The PDK used here is IHP SG13G2 with a modified .lib file: the timing, capacitance and power values were changed, while the .lef, .gds and wire RC files are unchanged. All results below are for the modified .lib, and differ from what the original PDK gives.

[config.mk]
export PLATFORM = ihp-sg13g2
export DESIGN_NAME = exp_arbiter
export DESIGN_NICKNAME = d
export VERILOG_FILES = /design/src/rtl/exp_arb_pkg.sv /design/src/rtl/exp_arbiter_rr.sv /design/src/rtl/exp_arbiter.sv
export SDC_FILE = /design/constraint.sdc
export NUM_CORES = 1
export LEC_CHECK = 0
export BUFFER_PORTS_ARGS = -buffer_cell sg13g2_buf_2
export CAP_MARGIN = 40
export CORE_ASPECT_RATIO = 0.8
export CORE_MARGIN = 20
export CORE_UTILIZATION = 46
export CTS_BUF_LIST = sg13g2_buf_16
export DETAILED_ROUTE_END_ITERATION = 16
export LIB_FILES = /design/modified/sg13g2_stdcell_typ_1p20V_25C.lib
export PLACE_DENSITY = 0.89
export SLEW_MARGIN = 20
export SYNTH_ARGS = -nofsm -noshare
export SYNTH_HDL_FRONTEND = slang
export SYNTH_SLANG_ARGS = --single-unit
[constraint.sdc]
create_clock -name clk -period 1.9 [get_ports clk]
set_input_delay 0.19 -clock clk [delete_from_list [all_inputs] [get_ports clk]]
set_output_delay 0.19 -clock clk [all_outputs]
set_load 0.03 [all_outputs]
[src/rtl/exp_arb_pkg.sv]
// Shared definitions for the exp engine arbiter: FSM encoding, default
// parameter values and the bf16 constants used around the engine.
package exp_arb_pkg;

  localparam int unsigned DEF_NUM_REQ      = 4;
  localparam int unsigned DEF_FP_WIDTH     = 16;
  localparam int unsigned DEF_FP_EXP_WIDTH = 8;
  localparam int unsigned DEF_FP_MAN_WIDTH = 7;
  localparam int unsigned DEF_TIMEOUT      = 64;

  localparam logic [15:0] ONE  = 16'h3F80;
  localparam logic [15:0] ZERO = 16'h0000;

  typedef enum logic [1:0] {
    ST_IDLE  = 2'd0,
    ST_ISSUE = 2'd1,
    ST_WAIT  = 2'd2,
    ST_RESP  = 2'd3
  } arb_state_e;

endpackage

[src/rtl/exp_arbiter_rr.sv]
// Combinational round-robin picker: first asserted request at or above
// ptr_i, wrapping around to index 0.
module rr_arbiter #(
  parameter int unsigned N = 4
) (
  input  logic [N-1:0]         req_i,
  input  logic [$clog2(N)-1:0] ptr_i,
  output logic [N-1:0]         grant_o,
  output logic [$clog2(N)-1:0] idx_o,
  output logic                 any_o
);

  localparam int unsigned IW = $clog2(N);

  int unsigned   cand;
  logic [IW-1:0] c;
  logic          found;

  always_comb begin
    grant_o = '0;
    idx_o   = '0;
    found   = 1'b0;
    cand    = 0;
    c       = '0;
    for (int unsigned k = 0; k < N; k++) begin
      cand = 32'(ptr_i) + k;
      if (cand >= N) cand = cand - N;
      c = IW'(cand);
      if (!found && req_i[c]) begin
        found      = 1'b1;
        grant_o[c] = 1'b1;
        idx_o      = c;
      end
    end
  end

  assign any_o = |req_i;

endmodule

[src/rtl/exp_arbiter.sv]
// Shares one exp engine among NUM_REQ requesters, one operation in flight,
// with round-robin fairness and a sticky WAIT timeout.
module exp_arbiter
  import exp_arb_pkg::*;
#(
  parameter int unsigned NUM_REQ      = DEF_NUM_REQ,
  parameter int unsigned FP_WIDTH     = DEF_FP_WIDTH,
  parameter int unsigned FP_EXP_WIDTH = DEF_FP_EXP_WIDTH,
  parameter int unsigned FP_MAN_WIDTH = DEF_FP_MAN_WIDTH,
  parameter int unsigned TIMEOUT      = DEF_TIMEOUT
) (
  input  logic                         clk,
  input  logic                         reset_n,
  input  logic [NUM_REQ*FP_WIDTH-1:0]  req_data,
  input  logic [NUM_REQ-1:0]           req_valid,
  output logic [NUM_REQ-1:0]           req_ready,
  output logic [FP_WIDTH-1:0]          rsp_data,
  output logic [NUM_REQ-1:0]           rsp_valid,
  input  logic [NUM_REQ-1:0]           rsp_ready,
  output logic [FP_WIDTH-1:0]          eng_in_data,
  output logic                         eng_in_valid,
  input  logic                         eng_in_ready,
  input  logic [FP_WIDTH-1:0]          eng_out_data,
  input  logic                         eng_out_valid,
  output logic                         eng_out_ready,
  output logic                         busy,
  output logic [$clog2(NUM_REQ)-1:0]   grant_id,
  output logic                         timeout_err
);

  localparam int unsigned IW = $clog2(NUM_REQ);
  localparam int unsigned CW = $clog2(TIMEOUT + 1);

  if (1 + FP_EXP_WIDTH + FP_MAN_WIDTH != FP_WIDTH) begin : g_fp_format_check
    $error("exp_arbiter: FP_WIDTH must equal 1 + FP_EXP_WIDTH + FP_MAN_WIDTH");
  end

  arb_state_e           state_q;
  logic [IW-1:0]        rr_ptr_q;
  logic [IW-1:0]        id_q;
  logic [FP_WIDTH-1:0]  op_q;
  logic [FP_WIDTH-1:0]  res_q;
  logic [CW-1:0]        wait_cnt_q;
  logic                 err_q;
  logic                 busy_q;
  logic                 in_valid_q;
  logic                 out_ready_q;
  logic [NUM_REQ-1:0]   rsp_valid_q;

  logic [NUM_REQ-1:0]   win_onehot;
  logic [IW-1:0]        win_idx;
  logic                 any_req;

  rr_arbiter #(.N(NUM_REQ)) u_rr (
    .req_i   (req_valid),
    .ptr_i   (rr_ptr_q),
    .grant_o (win_onehot),
    .idx_o   (win_idx),
    .any_o   (any_req)
  );

  always_ff @(posedge clk or negedge reset_n) begin
    if (!reset_n) begin
      state_q     <= ST_IDLE;
      rr_ptr_q    <= '0;
      id_q        <= '0;
      op_q        <= '0;
      res_q       <= '0;
      wait_cnt_q  <= '0;
      err_q       <= 1'b0;
      busy_q      <= 1'b0;
      in_valid_q  <= 1'b0;
      out_ready_q <= 1'b0;
      rsp_valid_q <= '0;
    end else begin
      unique case (state_q)
        ST_IDLE: begin
          if (any_req) begin
            op_q       <= req_data[win_idx*FP_WIDTH +: FP_WIDTH];
            id_q       <= win_idx;
            busy_q     <= 1'b1;
            in_valid_q <= 1'b1;
            state_q    <= ST_ISSUE;
          end
        end
        ST_ISSUE: begin
          if (eng_in_ready) begin
            in_valid_q  <= 1'b0;
            out_ready_q <= 1'b1;
            wait_cnt_q  <= '0;
            state_q     <= ST_WAIT;
          end
        end
        ST_WAIT: begin
          // A real engine result wins over a timeout landing in the same cycle.
          if (eng_out_valid || wait_cnt_q == CW'(TIMEOUT - 1)) begin
            res_q       <= eng_out_valid ? eng_out_data : '0;
            err_q       <= err_q | ~eng_out_valid;
            out_ready_q <= 1'b0;
            rsp_valid_q <= NUM_REQ'(1) << id_q;
            state_q     <= ST_RESP;
          end else begin
            wait_cnt_q <= wait_cnt_q + 1'b1;
          end
        end
        ST_RESP: begin
          if (rsp_ready[id_q]) begin
            rr_ptr_q    <= (id_q == IW'(NUM_REQ - 1)) ? '0 : id_q + 1'b1;
            busy_q      <= 1'b0;
            rsp_valid_q <= '0;
            state_q     <= ST_IDLE;
          end
        end
        default: state_q <= ST_IDLE;
      endcase
    end
  end

  // Acceptance is combinational, so it is also masked while reset is held.
  assign req_ready     = (state_q == ST_IDLE && reset_n) ? win_onehot : '0;
  assign rsp_valid     = rsp_valid_q;
  assign rsp_data      = (state_q == ST_RESP) ? res_q : '0;
  assign eng_in_data   = op_q;
  assign eng_in_valid  = in_valid_q;
  assign eng_out_ready = out_ready_q;
  assign busy          = busy_q;
  assign grant_id      = id_q;
  assign timeout_err   = err_q;

endmodule

[ihp-sg13g2_excerpts/config.mk]
# Excerpt of ihp-sg13g2/config.mk
# A value set with ?= is a default, which the design's own settings replace.
export DONT_USE_CELLS += \
sg13g2_lgcp_1 \
sg13g2_sighold \
sg13g2_slgcp_1 \
sg13g2_dfrbp_2
export CORE_MARGIN ?= 17.5
export PLACE_DENSITY ?= 0.65
export MIN_ROUTING_LAYER    ?= Metal2
export MAX_ROUTING_LAYER    ?= Metal5
[ihp-sg13g2_excerpts/tech.lef]
# Excerpt of ihp-sg13g2/lef/sg13g2_tech.lef
LAYER Metal1
  TYPE ROUTING ;
  DIRECTION HORIZONTAL ;
  PITCH 0.42 ;
  WIDTH 0.16 ;
END Metal1
LAYER Metal2
  TYPE ROUTING ;
  DIRECTION VERTICAL ;
  PITCH 0.48 ;
  WIDTH 0.20 ;
END Metal2
LAYER Metal3
  TYPE ROUTING ;
  DIRECTION HORIZONTAL ;
  PITCH 0.42 ;
  WIDTH 0.20 ;
END Metal3
LAYER Metal4
  TYPE ROUTING ;
  DIRECTION VERTICAL ;
  PITCH 0.48 ;
  WIDTH 0.20 ;
END Metal4
LAYER Metal5
  TYPE ROUTING ;
  DIRECTION HORIZONTAL ;
  PITCH 0.42 ;
  WIDTH 0.20 ;
END Metal5
# Excerpt of ihp-sg13g2/lef/sg13g2_stdcell.lef
SITE CoreSite
  CLASS CORE ;
  SIZE 0.48 BY 3.78 ;
END CoreSite
[ihp-sg13g2_excerpts/setRC.tcl]
# Excerpt of ihp-sg13g2/setRC.tcl
# kohm/um and pF/um, for estimates until the routed wires are extracted.
set_layer_rc -layer Metal2 -resistance 2.53519E-03 -capacitance 1.69121E-04
set_layer_rc -layer Metal3 -resistance 1.54329E-03 -capacitance 1.82832E-04
set_layer_rc -layer Metal4 -resistance 6.31424E-04 -capacitance 1.66454E-04
set_layer_rc -layer Metal5 -resistance 6.84051E-04 -capacitance 8.57431E-05
set_wire_rc -signal -resistance 2.07259E-03 -capacitance 1.73072E-04
set_wire_rc -clock -resistance 2.48603E-03 -capacitance 1.44812E-04
[ihp-sg13g2_excerpts/modified/cells.lib]
/* modified .lib (not the original values) */
/* Excerpt of the modified library that the flow read. It holds, for a selection of cell families,
   the type with the most instances after synthesis of run 1. Some cells of the worst setup path
   after layout of run 1 are included. Some of that path's arcs have their delay table, with only
   the index points near the path's slews and loads. Where several tables fit an arc's edges, the
   slowest sets its delay; tables that set no delay on this path are left out. Further tables are
   examples, with their first few index points only. Everything else is left out. */
/* /design/modified/sg13g2_stdcell_typ_1p20V_25C.lib (modified) */
library (sg13g2_stdcell_typ_1p20V_25C) {
  delay_model : table_lookup;
  capacitive_load_unit (1,pf);
  leakage_power_unit : "1pW";
  time_unit : "1ns";
  voltage_unit : "1V";
  input_threshold_pct_fall : 50;
  input_threshold_pct_rise : 50;
  nom_voltage : 1.2;
  output_threshold_pct_fall : 50;
  output_threshold_pct_rise : 50;
  slew_lower_threshold_pct_fall : 20;
  slew_lower_threshold_pct_rise : 20;
  slew_upper_threshold_pct_fall : 80;
  slew_upper_threshold_pct_rise : 80;
  power_lut_template (POWER_7x7ds1) {
    variable_1 : input_transition_time;
    variable_2 : total_output_net_capacitance;
  }
  lu_table_template (TIMING_DELAY_7x7ds1) {
    variable_1 : input_net_transition;
    variable_2 : total_output_net_capacitance;
  }
  power_lut_template (passive_POWER_7x1ds1) {
    variable_1 : input_transition_time;
  }
  cell (sg13g2_a21oi_1) {
    area : 9.072;
    cell_leakage_power : 51.5147;
    pin (Y) {
      direction : "output";
      function : "!((A1*A2)+B1)";
    }
    pin (A1) {
      direction : "input";
      capacitance : 0.00298378;
    }
    pin (A2) {
      direction : "input";
      capacitance : 0.003019;
    }
    pin (B1) {
      direction : "input";
      capacitance : 0.00284951;
    }
  }
  cell (sg13g2_a21oi_2) {
    area : 14.5152;
    pin (Y) {
      direction : "output";
      function : "!((A1*A2)+B1)";
      timing () {
        related_pin : "A1";
        timing_sense : negative_unate;
        timing_type : combinational;
        cell_fall (TIMING_DELAY_7x7ds1) {
          index_1 ("0.0186, 0.0966");
          index_2 ("0.001, 0.0468, 0.078");
          values ( \
            "0.0552246, 0.204452, 0.302672", \
            "0.0974976, 0.26876, 0.367685" \
          );
        }
      }
    }
    pin (A1) {
      direction : "input";
      capacitance : 0.00575491;
    }
    pin (A2) {
      direction : "input";
      capacitance : 0.00601948;
    }
    pin (B1) {
      direction : "input";
      capacitance : 0.00558371;
    }
  }
  cell (sg13g2_and2_1) {
    area : 9.072;
    cell_leakage_power : 59.1723;
    pin (X) {
      direction : "output";
      function : "(A*B)";
      timing () {
        related_pin : "A";
        timing_sense : positive_unate;
        timing_type : combinational;
        cell_rise (TIMING_DELAY_7x7ds1) {
          index_1 ("0.0186, 0.0966");
          index_2 ("0.001, 0.0234, 0.039");
          values ( \
            "0.0908276, 0.185062, 0.244935", \
            "0.134927, 0.230496, 0.290265" \
          );
        }
      }
    }
    pin (A) {
      direction : "input";
      capacitance : 0.00226288;
    }
    pin (B) {
      direction : "input";
      capacitance : 0.00225715;
    }
  }
  cell (sg13g2_buf_16) {
    area : 45.36;
    pin (X) {
      direction : "output";
      function : "A";
      timing () {
        related_pin : "A";
        timing_sense : positive_unate;
        timing_type : combinational;
        cell_rise (TIMING_DELAY_7x7ds1) {
          index_1 ("0.0966, 0.174, 0.3294");
          index_2 ("0.001, 0.3744, 0.624");
          values ( \
            "0.180667, 0.325738, 0.410596", \
            "0.22779, 0.376751, 0.461233", \
            "0.296317, 0.453494, 0.537297" \
          );
        }
      }
    }
    pin (A) {
      direction : "input";
      capacitance : 0.0192664;
    }
  }
  cell (sg13g2_buf_2) {
    area : 9.072;
    cell_leakage_power : 152.498;
    pin (X) {
      direction : "output";
      function : "A";
    }
    pin (A) {
      direction : "input";
      capacitance : 0.00295976;
    }
  }
  cell (sg13g2_buf_8) {
    area : 23.5872;
    pin (X) {
      direction : "output";
      function : "A";
      timing () {
        related_pin : "A";
        timing_sense : positive_unate;
        timing_type : combinational;
        cell_rise (TIMING_DELAY_7x7ds1) {
          index_1 ("0.3294, 0.6408, 1.263");
          index_2 ("0.001, 0.1872");
          values ( \
            "0.296919, 0.452174", \
            "0.391566, 0.565264", \
            "0.520152, 0.727874" \
          );
        }
      }
    }
    pin (A) {
      direction : "input";
      capacitance : 0.00967933;
    }
  }
  cell (sg13g2_dfrbpq_1) {
    area : 48.9888;
    cell_leakage_power : 449.254;
    pin (Q) {
      direction : "output";
      function : "IQ";
    }
    pin (CLK) {
      direction : "input";
      capacitance : 0.00301895;
      internal_power () {
        rise_power (passive_POWER_7x1ds1) {
          index_1 ("0.0186, 0.0966, 0.174");
          values ( \
            "0.00994212, 0.00959445, 0.00961821" \
          );
        }
      }
    }
    pin (D) {
      direction : "input";
      capacitance : 0.00154739;
    }
    pin (RESET_B) {
      direction : "input";
      capacitance : 0.00554446;
    }
    ff (IQ,IQN) {
      clear : "RESET_B'";
      clocked_on : "CLK";
      next_state : "D";
    }
  }
  cell (sg13g2_dfrbpq_2) {
    area : 50.8032;
    pin (Q) {
      direction : "output";
      function : "IQ";
      timing () {
        related_pin : "CLK";
        timing_sense : non_unate;
        timing_type : rising_edge;
        cell_rise (TIMING_DELAY_7x7ds1) {
          index_1 ("0.0186, 0.0966, 0.174");
          index_2 ("0.001, 0.0468, 0.078");
          values ( \
            "0.24117, 0.344513, 0.407238", \
            "0.29524, 0.39857, 0.461248", \
            "0.33223, 0.435537, 0.498155" \
          );
        }
      }
    }
    pin (CLK) {
      direction : "input";
      capacitance : 0.00302918;
    }
    pin (D) {
      direction : "input";
      capacitance : 0.00155138;
    }
    pin (RESET_B) {
      direction : "input";
      capacitance : 0.00559248;
    }
    ff (IQ,IQN) {
      clear : "RESET_B'";
      clocked_on : "CLK";
      next_state : "D";
    }
  }
  cell (sg13g2_inv_1) {
    area : 5.4432;
    cell_leakage_power : 37.1719;
    pin (Y) {
      direction : "output";
      function : "!(A)";
      timing () {
        related_pin : "A";
        timing_sense : negative_unate;
        timing_type : combinational;
        cell_rise (TIMING_DELAY_7x7ds1) {
          index_1 ("0.0186, 0.0966");
          index_2 ("0.001, 0.0234, 0.039");
          values ( \
            "0.0396899, 0.163851, 0.247304", \
            "0.0768785, 0.245841, 0.33262" \
          );
        }
      }
    }
    pin (A) {
      direction : "input";
      capacitance : 0.00240866;
    }
  }
  cell (sg13g2_mux2_1) {
    area : 18.144;
    cell_leakage_power : 128.096;
    pin (X) {
      direction : "output";
      function : "(!S*A0)+(S*A1)";
      timing () {
        related_pin : "S";
        timing_sense : negative_unate;
        timing_type : combinational;
        when : "(A0 * !A1)";
        cell_fall (TIMING_DELAY_7x7ds1) {
          index_1 ("0.0186, 0.0966, 0.174");
          index_2 ("0.001, 0.0234, 0.039");
          values ( \
            "0.171873, 0.253808, 0.298606", \
            "0.21327, 0.295116, 0.340065", \
            "0.23965, 0.32135, 0.366483" \
          );
        }
      }
    }
    pin (A0) {
      direction : "input";
      capacitance : 0.00294738;
    }
    pin (A1) {
      direction : "input";
      capacitance : 0.00305769;
    }
    pin (S) {
      direction : "input";
      capacitance : 0.00535333;
    }
  }
  cell (sg13g2_nand2_1) {
    area : 7.2576;
    cell_leakage_power : 61.7467;
    pin (Y) {
      direction : "output";
      function : "!(A*B)";
      timing () {
        related_pin : "A";
        timing_sense : negative_unate;
        timing_type : combinational;
        cell_rise (TIMING_DELAY_7x7ds1) {
          index_1 ("0.0186, 0.0966, 0.174");
          index_2 ("0.001, 0.0234, 0.039");
          values ( \
            "0.0261257, 0.0998893, 0.14961", \
            "0.0502614, 0.14894, 0.200435", \
            "0.0623062, 0.187804, 0.245449" \
          );
        }
      }
    }
    pin (A) {
      direction : "input";
      capacitance : 0.00303023;
    }
    pin (B) {
      direction : "input";
      capacitance : 0.00312703;
    }
  }
  cell (sg13g2_nor3_1) {
    area : 9.072;
    cell_leakage_power : 85.5757;
    pin (Y) {
      direction : "output";
      function : "!(A+B+C)";
      timing () {
        related_pin : "A";
        timing_sense : negative_unate;
        timing_type : combinational;
        cell_rise (TIMING_DELAY_7x7ds1) {
          index_1 ("0.0186, 0.0966");
          index_2 ("0.001, 0.0234, 0.039");
          values ( \
            "0.144321, 0.518132, 0.774827", \
            "0.192399, 0.56961, 0.82711" \
          );
        }
      }
    }
    pin (A) {
      direction : "input";
      capacitance : 0.00304109;
    }
    pin (B) {
      direction : "input";
      capacitance : 0.00305248;
    }
    pin (C) {
      direction : "input";
      capacitance : 0.00292775;
    }
  }
  cell (sg13g2_o21ai_1) {
    area : 9.072;
    cell_leakage_power : 86.1152;
    pin (Y) {
      direction : "output";
      function : "!((A1+A2)*B1)";
      timing () {
        related_pin : "A2";
        timing_sense : negative_unate;
        timing_type : combinational;
        cell_rise (TIMING_DELAY_7x7ds1) {
          index_1 ("0.0186, 0.0966");
          index_2 ("0.0234, 0.039, 0.0648");
          values ( \
            "0.253146, 0.378771, 0.586296", \
            "0.294831, 0.420868, 0.628531" \
          );
        }
      }
      internal_power () {
        related_pin : "B1";
        rise_power (POWER_7x7ds1) {
          index_1 ("0.0186, 0.0966");
          index_2 ("0.001, 0.0234");
          values ( \
            "0.0022785, 0.00296946", \
            "0.00207216, 0.00265191" \
          );
        }
      }
    }
    pin (A1) {
      direction : "input";
      capacitance : 0.00333783;
    }
    pin (A2) {
      direction : "input";
      capacitance : 0.00330719;
    }
    pin (B1) {
      direction : "input";
      capacitance : 0.00317753;
    }
  }
  cell (sg13g2_or3_1) {
    area : 12.7008;
    cell_leakage_power : 109.731;
    pin (X) {
      direction : "output";
      function : "(A+B+C)";
      timing () {
        related_pin : "A";
        timing_sense : positive_unate;
        timing_type : combinational;
        cell_fall (TIMING_DELAY_7x7ds1) {
          index_1 ("0.0186, 0.0966");
          index_2 ("0.001, 0.0234, 0.039");
          values ( \
            "0.195459, 0.305626, 0.3613", \
            "0.23516, 0.345556, 0.401754" \
          );
        }
      }
      internal_power () {
        related_pin : "C";
        rise_power (POWER_7x7ds1) {
          index_1 ("0.0186, 0.0966, 0.174");
          index_2 ("0.001, 0.0234, 0.039");
          values ( \
            "0.00497415, 0.00537219, 0.00536111", \
            "0.00473009, 0.0050267, 0.0051158", \
            "0.00466947, 0.00486553, 0.00492656" \
          );
        }
      }
    }
    pin (A) {
      direction : "input";
      capacitance : 0.00238669;
    }
    pin (B) {
      direction : "input";
      capacitance : 0.00232542;
    }
    pin (C) {
      direction : "input";
      capacitance : 0.00221083;
    }
  }
}
Results with the modified .lib:
==> Word level (Yosys, flattened, before mapping) <==
Index checks and enable logic that the tools add are counted.
{ "totals": {"register_bits": 53, "elab_cells": 133, "out_inout_bits": 46, "inputBits": 92} }
{ "classes": {"n_shift": 2, "n_reduce_logical": 27, "bitwise": 5, "eq_ne": 10, "n_addsub": 9, "n_mux": 56, "n_lt_le_gt_ge": 13} }
{ "op_table": {"columns": ["cell", "count"], "rows": [
  ["indexed part select 64 x 7 -> 16 bit", 1],
  ["two-way mux 16 bit", 2],
  ["two-way mux 4 bit", 7],
  ["two-way mux 2 bit", 13],
  ["two-way mux 1 bit", 17],
  ["less-than comparator 2 x 3 -> 1 bit, second input constant", 5],
  ["AND reduction 3 bit", 5],
  ["two-way mux 7 bit", 2],
  ["one-hot mux 7 bit (2 select lines)", 1],
  ["OR 4 bit", 3],
  ["binary-select mux 1 bit (select 2 bit)", 5],
  ["inequality test 2 bit, second input constant", 5],
  [">= comparator 3 bit, second input constant", 3],
  ["demux 1 bit (select 2 bit)", 4],
  [">= comparator 2 x 1 -> 1 bit, second input constant", 4],
  ["logical AND 1 bit", 8],
  ["one-hot mux 2 bit (4 select lines)", 1],
  ["one-hot mux 4 bit (2 select lines)", 1],
  ["nonzero test 2 bit", 4],
  ["subtractor 2 x 1 -> 2 bit, second input constant", 4],
  ["adder 7 x 1 -> 7 bit, second input constant", 1],
  ["equality test 7 x 6 -> 1 bit, second input constant", 1],
  ["adder 2 x 2 -> 3 bit, second input constant", 2],
  ["equality test 2 bit, second input constant", 3],
  ["other kinds (14)", 20]
]} }

==> Logic depth before layout (Yosys ltp) <==
Gate-level depths: netlist of run 1.
{ "depth": {"ltp_word": 15, "depth_mapped": 8, "mapped_depth_nobuf": 5} }

==> Cells and area by module <==
Synthesis of run 1 repeated with hierarchy kept, for this count alone.
{ "unflattened": {"hier_cells": 273, "area_unflattened_um2": 5365.0} }
{ "by_module_without_submodules": {"columns": ["module", "seq_area_each_um2", "cells_each", "instances", "area_per_inst_um2"], "rows": [
  ["exp_arbiter", 2596.4, 241, 1, 5052.9],
  ["rr_arbiter", 0.0, 32, 1, 312.1]
]} }

==> Worst setup path after synthesis of run 1 <==
No wires, ideal clock.
{ "synth_timing": {"path_kind": "register to register", "start": "register state_q[0]", "end": "register op_q[0], in the netlist eng_in_data[0]", "setup_slack_ns": 0.015, "path_stages_with_launch": 9, "n_path_buf": 3, "setup_time_ns": 0.174, "required_time_ns": 1.726, "arrival_time_ns": 1.711, "synth_period_minus_slack_ns": 1.885, "cell_sequence": "dfrbpq_1 > nor2_2 > nand2b_2 > buf_8 > or3_2 > buf_8 > buf_16 > a21o_1 > nand3_1"} }
{ "synth_via": {"elab_chain_cells": 2} }
{ "synth_lines": {"columns": ["element", "line_no", "source"], "rows": [
  ["from (decl)", "exp_arbiter.sv:38", "arb_state_e state_q;"],
  ["from (signal assigned)", "exp_arbiter.sv:64", "state_q <= ST_IDLE;"],
  ["from (signal assigned)", "exp_arbiter.sv:83", "state_q <= ST_ISSUE;"],
  ["from (signal assigned)", "exp_arbiter.sv:91", "state_q <= ST_WAIT;"],
  ["zero test 2 bit", "exp_arbiter.sv:76", "unique case (state_q)"],
  ["AND reduction 2 bit (no line)", null, null],
  ["to (signal assigned)", "exp_arbiter.sv:79", "op_q <= req_data[win_idx*FP_WIDTH +: FP_WIDTH];"],
  ["to (decl)", "exp_arbiter.sv:41", "logic [FP_WIDTH-1:0] op_q;"]
]} }
Every way passes these cells.
A chain may end at the register's enable or synchronous reset.

==> Worst setup path after layout of run 1 <==
{ "layout_timing": {"start": "register rr_ptr_q[1]", "end": "register op_q[14], in the netlist eng_in_data[14]"} }
{ "layout_via": {"elab_chain_cells": 15, "elab_cells_between_ends": 37, "classes_between": "7 x add/sub; 4 x order compare; 1 x shift; 19 x mux; 6 x reduce/logical"} }
{ "layout_lines": {"columns": ["element", "line_no", "source"], "rows": [
  ["from (decl)", "exp_arbiter.sv:39", "logic [IW-1:0] rr_ptr_q;"],
  ["from (signal assigned)", "exp_arbiter.sv:108", "rr_ptr_q <= (id_q == IW'(NUM_REQ - 1)) ? '0 : id_q + 1'b1;"],
  ["parallel branches: the longest is 13 deep, another holds adder 2 x 1 -> 3 bit", null, null],
  ["two-way mux 2 bit (*)", "exp_arbiter_rr.sv:29", "if (!found && req_i[c]) begin"],
  ["indexed part select 64 x 7 -> 16 bit (*)", "exp_arbiter.sv:79", null]
]} }
Mark *: on every way between the ends. The select of a mux whose other input is x is not followed.

==> The excerpt's cells in the synthesized netlist of run 1 <==
{ "synth_cells_by_type": {"columns": ["lib_cell", "count", "total_area_um2"], "rows": [
  ["inv_1", 61, 332.0],
  ["dfrbpq_1", 53, 2596.4],
  ["o21ai_1", 49, 444.5],
  ["or3_1", 40, 508.0],
  ["a21oi_1", 25, 226.8],
  ["and2_1", 24, 217.7],
  ["nand2_1", 22, 159.7],
  ["buf_2", 16, 145.2],
  ["nor3_1", 5, 45.4],
  ["buf_8", 4, 94.3],
  ["mux2_1", 4, 72.6],
  ["buf_16", 1, 45.4],
  ["a21oi_2", 1, 14.5],
  ["types not in the excerpt (22)", 105, 1173.1],
  ["all cells", 410, 6075.6]
]} }

==> Slew, load and delay along the final worst setup path of run 1 <==
With extracted wires. A load is pins plus wire; the timer also models wire resistance, so a delay can differ from the table's value at that load.
{ "layout_launch": {"path_kind": "register to register", "launch_clk_at_ns": 0.3630} }
{ "layout_arcs": {"columns": ["lib_cell", "arc", "edge_in_out", "input_wire_delay_ns", "input_slew_ns", "fanout", "output_load_pF", "arc_delay_ns", "t_out_ns"], "rows": [
  ["dfrbpq_2", "CLK -> Q", "rise -> rise", 0.0000, 0.0504, 3, 0.0198, 0.3056, 0.6686],
  ["mux2_1", "S -> X", "rise -> fall", 0.0002, 0.0756, 1, 0.0080, 0.2275, 0.8962],
  ["o21ai_1", "A2 -> Y", "fall -> rise", 0.0001, 0.0615, 4, 0.0368, 0.3832, 1.2796],
  ["buf_8", "A -> X", "rise -> rise", 0.0008, 0.4490, 7, 0.0861, 0.4068, 1.6872],
  ["buf_16", "A -> X", "rise -> rise", 0.0011, 0.1304, 8, 0.0299, 0.2126, 1.9009],
  ["or3_1", "C -> X", "rise -> rise", 0.0003, 0.0512, 1, 0.0106, 0.1473, 2.0484],
  ["a21oi_2", "A1 -> Y", "rise -> fall", 0.0001, 0.0787, 1, 0.0056, 0.1046, 2.1531],
  ["or3_1", "A -> X", "fall -> fall", 0.0001, 0.0788, 1, 0.0019, 0.2304, 2.3836]
]} }
{ "layout_capture": {"arrival_time_ns": 2.3836, "required_time_ns": 2.0981, "setup_slack_ns": -0.2856} }

Results with the modified .lib:
==> results of run 1 <==
final timing paths:
kind	start	endpoint	slack (ps)
max reg2reg	rr_ptr_q[1]	eng_in_data[14]	-290
max in group asynchronous	reset_n	res_q[12]	650
min	eng_out_valid	timeout_err	100
max	rr_ptr_q[1]	eng_in_data[14]	-290
min in group asynchronous	reset_n	wait_cnt_q[3]	480
min reg2reg	eng_in_data[12]	eng_in_data[12]	440
worst max-delay path, stage by stage (launching register included):
cell,delay [ps]
dfrbpq_2,310
mux2_1,230
o21ai_1,380
buf_8,410
buf_16,210
or3_1,150
a21oi_2,100
or3_1,230
routing by layer:
metal / vias up / GRT usage
Metal4: 0 / 0.00275
Metal1: 1880 / -
Metal5: - / 0
Metal3: 142 / 0.135
Metal2: 1720 / 0.257
stage by stage:
stage	total power, mW	setup WS [ps]	hold slack (ps)	TNS [ps]
after floorplan	3.50	14.8	301	0
after global placement	4.28	-222	396	-2840
after detailed placement	4.37	-324	413	-4670
after CTS	5.81	-217	68.1	-3100
after global routing	6.25	-381	72.7	-6280
final	6.00	-286	98.1	-4270
flip-flops by register name (all words and copies together), names as in the netlist, 2 cells and up:
signal       count
rsp_valid        4
wait_cnt_q       7
grant_id         2
res_q           16
rr_ptr_q         2
eng_in_data     16
state_q          2
report_power, final:
part	total, mW	switching, mW	internal (mW)
Sequential	2.18	0.226	1.95
Combinational	2.69	1.33	1.36
Clock	1.13	0.349	0.783
Total	6.00	1.91	4.09
cell families (layout without fill, tap and decap cells):
group | count (synthesis) | count (layout) | share of synthesized area
AOI/OAI and AO/OA | 119 | 119 | 0.199
and+or+nand+nor | 142 | 142 | 0.241
buffers and inverters | 91 | 311 | 0.115
DFF | 53 | 53 | 0.427
muxes | 5 | 5 | 0.0182
synth_stat cells, drive strengths merged:
cell type | instances | area [um^2]
inv | 62 | 339
dfrbpq | 53 | 2600
o21ai | 49 | 445
or3 | 41 | 523
buf | 29 | 357
a21oi | 26 | 241
and2 | 24 | 218
a21o | 22 | 279
nand2 | 22 | 160
a22oi | 21 | 228
nand3 | 16 | 145
nand2b | 9 | 87.1
nor2 | 6 | 50.8
nor3 | 5 | 45.4
mux2 | 4 | 72.6
nand3b | 4 | 50.8
or2 | 4 | 36.3
and4 | 3 | 43.5
nor2b | 3 | 30.8
or4 | 2 | 29.0
a221oi | 1 | 14.5
and3 | 1 | 12.7
mux4 | 1 | 38.1
nand4 | 1 | 10.9
nor4 | 1 | 21.8
repair_timing:
item	in CTS	in global routing
pin swaps	19	16
endpoints found under the setup margin	45	60
resized for setup	37	22
setup buffers	14	6
layout make-up:
cell class              count  area share
clock buffers               9      0.0463
multi-input cells         266       0.323
inverters                  62      0.0387
flip-flops and latches     53       0.295
repair buffers            237       0.295
clock inverters             3     0.00185
==> results.cfg, run 1 <==
[drt]
drc_errors = 0
dr.first_iter.drc_count = 238
routed_wl_um = 17100
ant_nets = 0
wl_metal2_um = 9340
top_layer = Metal4
dr.pass1.iters = 4
wl_per_cell_um = 27.2
wl_metal3_um = 7040
via_count = 3742
vias_per_cell = 5.94
route.metal4.wl_um = 737

[hold_path]
worstHoldPathCells = 2
min_path_type = in2reg

[floorplan]
initial_utilization = 0.482
die-area_um2 = 24100
design.core.area_um2 = 12600
rows = 26
die_h_um = 143
ios = 138
die_w_um = 169
taps = 0

[power]
powerDensity_nw_per_um2 = 680
ir_worst_vdd_uv = 13100
power.leakage_nw = 275

[flow_run]
maxCapViolCount = 0

[sta]
max-slew-margin-rel = 0.814
fin_ws_ps = -286
rsz0062_at_grt = yes
tightest_slew_ps = 467
fin_crit_sh = 1.15
slew_violations = 0
final-hold-violation-count = 0
fin_skew_ps = 5.60
setup_viol = 21
timing.fmax_mhz = 458
drv_fanout = 0
fin_crit_ps = 2190

[layout]
finalNetCount = 721
area_delta_synth_final_pct = 45.2
regArea_um2 = 2610
final_common_cell = buf_2
n_antenna_cell = 0
final_core_util = 0.701
stdcell_area_um2 = 8820
drive_above_1_share = 0.344
multiInputGateArea_um2 = 2850
layout_common_cells = 148 x buf_2, 63 x inv_1, 57 x buf_1, 49 x o21ai_1, 48 x dfrbpq_1
final_cells = 630
n_fill_cell = 580

[clock_network]
cts_buffer_depth = 2
cts_root_buf = buf_16
cts_tree = done
cts_sinks = 53
path_clk_slew_ps = 50
cts-hold-fix-buffers = 0
cts_buffers = 9
clk_latency_ps = 370
htreeDepth = 3

[worst_setup_path]
critPathRequiredTime_ps = 2100
cp-start-kind = flop
critical_path_class = reg2reg
worstSetupEndpointType = flop
cp_data_arrival_time_ps = 2380
r2r_cells = 7
path_max_fanout = 8

[global_routing]
grt_pass1_wl_um = 25600
grt_pass1_vias = 3820
antenna_found_initial = 0
overflow = 0
grt_usage = 0.0944
grt_start_max_net_pins = 9

[yosys]
syn_nets = 502
postSynthCellCount = 410
yosysWarnings = 1
synth_area_um2 = 6080
synth_cell_types = 35
syn_area_per_cell_um2 = 14.8
ys_seq_area_frac = 0.427
ys_ff_latch = 53

[placement]
dpl.hpwl_um = 13200
gp_congestion = 0.582
port-buffer-count = 137
post_dp_cell_area_um2 = 7780
dp.cells = 598

[status]
status = finished with violations
violations = negative setup slack
Power figures use the tool's default switching activity.
==> run 2, diff against run 1 <==
- CORE_UTILIZATION: 46 -> 51
- PLACE_DENSITY: 0.89 -> 0.93
- clock period: 1.9 -> 2.35 ns (I/O delays scaled with it)
Results with the modified .lib:
==> run 2 against run 1 <==
  * The flow now finishes without violations
  * Die area is 7.3% lower
  * Clock-buffer cell count stayed put
  * Power shrank 28%
  * Sequential power is 19% lower
  * Clock power decreased by 20%
  * Combinational power fell by 38%
  * Global-route usage down 0.42 points
  * Register-to-register slack better by 400 ps
  * Clock skew down 2.2 ps
  * Final area shrank 10%
  * Critical endpoint is now rsp_data[11]
  * Largest cell class unchanged
==> results.cfg, run 2 (synthesized netlist as in run 1, its figures left out) <==
[layout]
final_cells = 591
finalNetCount = 682
multiInputGateArea_um2 = 2780
layout_common_cells = 152 x buf_2, 64 x inv_1, 52 x dfrbpq_1, 49 x o21ai_1, 42 x buf_1
final_common_cell = buf_2
area_delta_synth_final_pct = 30.1
final_core_util = 0.689
regArea_um2 = 2600
n_antenna_cell = 0
n_fill_cell = 565
drive_above_1_share = 0.294

[placement]
gp_congestion = 0.583
dp.cells = 573
dpl.hpwl_um = 12600
port-buffer-count = 137

[power]
power_mw = 4.33
switching_share = 0.325
seqPwrFrac = 0.405
clock_power_share = 0.210
ir_worst_vdd_uv = 7550
powerDensity_nw_per_um2 = 548
power.leakage_nw = 241
p_int_mw = 2.93
combPwrFrac = 0.385
power.switching_mw = 1.41

[status]
status = complete, no violations

[worst_setup_path]
r2r_setup_slack_ps = 110
cp_data_arrival_time_ps = 2020
critPathRequiredTime_ps = 2120
critPathLaunch = state_q[0]
max_stage_delay_ps = 340
slowest_stage = dfrbpq_2
r2r_cells = 7
critical_path_class = reg2out
path_cells = buf_2, and2_1, buf_8, buf_4, and2_1, buf_8
worstSetupEndpointType = output pin
crit_path_end = rsp_data[11]
path_max_fanout = 8
cp-start-kind = flop
rr_startpoint = rr_ptr_q[1]
timing.rr.end = eng_in_data[11]

[clock_network]
cts_root_buf = buf_16
clk_latency_ps = 370
cts_sinks = 53
path_clk_slew_ps = 50
cts_buffers = 9
cts_tree = done
cts_buffer_depth = 2
htreeDepth = 3

[drt]
wl_per_cell_um = 26.3
routed_wl_um = 15500
ant_nets = 0
wl_metal2_um = 8500
dr.pass1.iters = 6
top_layer = Metal4
vias_per_cell = 5.94
drc_errors = 0
route.metal4.wl_um = 722
wl_metal3_um = 6320
via_count = 3513
dr.first_iter.drc_count = 171

[floorplan]
die_h_um = 138
rows = 25
taps = 0
die-area_um2 = 22300
initial_utilization = 0.529
die_w_um = 162
ios = 138
design.core.area_um2 = 11500

[global_routing]
grt_pass1_wl_um = 23200
overflow = 0
grt_usage = 0.0902
grt_start_max_net_pins = 9
grt_pass1_vias = 3559
antenna_found_initial = 0

[sta]
tightest_slew_ps = 504
slew_violations = 0
rsz0062_at_grt = yes
max-slew-margin-rel = 0.799
timing.fmax_mhz = 443
fin_crit_sh = 0.962
setup_viol = 0
drv_fanout = 0
holdWs_ps = 134
fin_setup_tns_ps = 0
fin_skew_ps = 3.43
fin_crit_ps = 2260
final-hold-violation-count = 0

[hold_path]
min_path_type = in2reg

[flow_run]
maxCapViolCount = 0
## run 2: per-layer routing
metal   track usage  vias up
Metal2        0.237     1591
Metal5            0        -
Metal3        0.130      128
Metal1            -     1794
Metal4      0.00625        0
## run 2: critical path: cells and delay by family, from the launching register on
family,cells,cell delay [ps]
buffers and inverters,4,890
flip-flops,1,340
AND/OR/NAND/NOR,2,420
## run 2: layout make-up
| cell class | instances | area share |
|---|---|---|
| Multi-Input combinational cell | 266 | 0.352 |
| Clock buffer | 9 | 0.0516 |
| Inverter | 62 | 0.0429 |
| Sequential cell | 53 | 0.329 |
| Timing Repair Buffer | 198 | 0.223 |
| Clock inverter | 3 | 0.00207 |
## run 2: timing repair
action | in CTS | in global routing
hold buffers | 0 | 0
pin swaps | 0 | 1
setup endpoints to repair | 8 | 25
setup buffers | 1 | 5
gates resized for setup | 2 | 6
hold endpoints to repair | 0 | 0
## run 2: power groups by stage
stage,clock network (mW),registers (mW),logic (mW)
floorplan,0,1.87,0.962
global placement,0,1.75,1.55
detailed placement,0,1.77,1.61
CTS,0.923,1.76,1.63
global route,0.948,1.79,1.80
finish,0.909,1.76,1.67
## run 2: per-stage QoR
step	setup slack [ps]	cell area, um^2
3_3_place_gp	94.0	7400
5_1_grt	-68.5	7910
2_1_floorplan	465	6080
3_5_place_dp	-50.7	7400
6_report	90.2	7910
4_1_cts	24.3	7840
## run 2: worst min path at each step
stage                              from       endpoint  slack (ps)  depth (start not counted)
after floorplan           eng_out_valid    timeout_err         350                          1
after global placement    wait_cnt_q[6]  wait_cnt_q[6]         390                          1
after detailed placement   rsp_valid[2]   rsp_valid[2]         400                          2
after CTS                 eng_out_valid    timeout_err         110                          2
after global routing      eng_out_valid    timeout_err         130                          2
final                     eng_out_valid    timeout_err         130                          2
==> run 3, diff against run 2 <==
- CORE_ASPECT_RATIO: 0.8 -> not set
- SLEW_MARGIN: 20 -> 5
Results with the modified .lib:
==> run 3 against run 2 <==
  * Register-to-register slack about the same
  * Clock-buffer cell count unchanged
  * Critical path depth stayed put
  * Setup slack improved by 26 ps
  * Die area down 0.24%
  * Final cell count down 0.51%
==> results.cfg, run 3 (synthesized netlist as in run 1, its figures left out) <==
[global_routing]
grt_usage = 0.0932
grt_pass1_wl_um = 23300
busiest_layer = Metal2
antenna_found_initial = 0
use_metal2 = 0.275
grt_util_metal4 = 0.00358
grt_start_max_net_pins = 9
metal3_usage = 0.115
grt_pass1_vias = 3447
overflow = 0

[sta]
max-slew-margin-rel = 0.796
timing.fmax_mhz = 448
fin_crit_ps = 2230
slew_violations = 0
holdWs_ps = 148
tightest_slew_ps = 512
rsz0062_at_grt = yes
fin_crit_sh = 0.950
fin_ws_ps = 117
fin_skew_ps = 4.14
setup_viol = 0
final-hold-violation-count = 0
drv_fanout = 0

[floorplan]
die_w_um = 149
rows = 28
taps = 0
ios = 138
design.core.area_um2 = 11500
die-area_um2 = 22200
die_h_um = 149
initial_utilization = 0.527

[worst_setup_path]
cp-start-kind = flop
path_cells = buf_8, nor2b_1, o21ai_1, a22oi_1, nor3_1, buf_2
path_max_fanout = 8
critPathRequiredTime_ps = 2120
worstSetupEndpointType = output pin
critical_path_buf_inv_count = 2
max_stage_delay_ps = 400
crit_family = buffers and inverters
critical_path_class = reg2out
cp_data_arrival_time_ps = 2000
slowest_stage = dfrbpq_1

[layout]
final_common_cell = buf_2
n_fill_cell = 560
layout_common_cells = 154 x buf_2, 63 x inv_1, 52 x dfrbpq_1, 49 x o21ai_1, 40 x or3_1
final_cells = 588
n_antenna_cell = 0
finalNetCount = 679
area_delta_synth_final_pct = 30.4
stdcell_area_um2 = 7930
drive_above_1_share = 0.304

[status]
status = complete, no violations

[drt]
dr.first_iter.drc_count = 264
ant_nets = 0
dr.pass1.iters = 4
wl_per_cell_um = 26.2
via_count = 3556
drc_errors = 0
routed_wl_um = 15400
vias_per_cell = 6.05

[power]
power_mw = 4.38
seqPwrFrac = 0.399
power.leakage_nw = 244
combPwrFrac = 0.394
clock_power_share = 0.208
power.switching_mw = 1.42
powerDensity_nw_per_um2 = 553
p_int_mw = 2.96
ir_worst_vdd_uv = 6470
switching_share = 0.324

[clock_network]
cts_sinks = 53
cts-hold-fix-buffers = 0
htreeDepth = 3
cts_buffer_depth = 2
path_clk_slew_ps = 50
clk_latency_ps = 360
cts_tree = done
cts_buffers = 9
cts_root_buf = buf_16

[placement]
post_dp_cell_area_um2 = 7400
dp.cells = 575
gp_congestion = 0.554
place_ws_ps = 1.78
dpl.hpwl_um = 12500
port-buffer-count = 137

[hold_path]
min_path_type = in2reg

[flow_run]
maxCapViolCount = 0
-- run 3: changes by cell type in the layout (fill, tap and decap cells not counted), sizes merged --
cell  change
buf       -3
-- run 3: through the flow --
stage | util | setup TNS [ps]
3_3_place_gp | 0.641 | 0
6_report | 0.687 | 0
2_1_floorplan | - | 0
4_1_cts | 0.679 | 0
3_5_place_dp | 0.641 | 0
5_1_grt | 0.687 | -21.7
-- run 3: routing by layer --
| layer | wire length (um) | vias to the layer above | share of wire |
|---|---|---|---|
| Metal5 | 36 | - | 0.0023 |
| Metal3 | 5430 | 162 | 0.35 |
| Metal1 | - | 1782 | - |
| Metal4 | 845 | 7 | 0.055 |
| Metal2 | 9080 | 1605 | 0.59 |
-- run 3: repair_timing --
action | CTS | global route
pin swaps | 0 | 1
resized for setup | 3 | 16
setup buffers | 0 | 1
setup endpoints to repair | 17 | 32
-- run 3: worst paths after layout --
kind / from / to / slack, ps / cells after the start
hold reg to reg: rsp_valid[1] / rsp_valid[1] / 420 / 2
setup reg to reg: rr_ptr_q[1] / eng_in_data[4] / 120 / 7
min in group asynchronous: reset_n / rr_ptr_q[0] / 310 / 1
max in group asynchronous: reset_n / res_q[14] / 1180 / 3
setup / recovery: rr_ptr_q[0] / req_ready[1] / 120 / 6
hold / removal: eng_out_valid / timeout_err / 150 / 2
-- run 3: layout make-up --
cell class	instances	area, um^2	area share
Multi-Input combinational cell	266	2790	0.351
Inverter	62	341	0.0430
Clock inverter	3	16.3	0.00206
Clock buffer	9	408	0.0515
Timing Repair Buffer	195	1780	0.224
Sequential cell	53	2600	0.328
-- run 3: power groups by stage --
stage / Sequential, mW / Combinational [mW] / Clock (mW)
finish: 1.75 / 1.73 / 0.910
global route: 1.78 / 1.87 / 0.945
CTS: 1.74 / 1.62 / 0.918
detailed placement: 1.75 / 1.61 / 0
global placement: 1.74 / 1.54 / 0
floorplan: 1.87 / 0.962 / 0
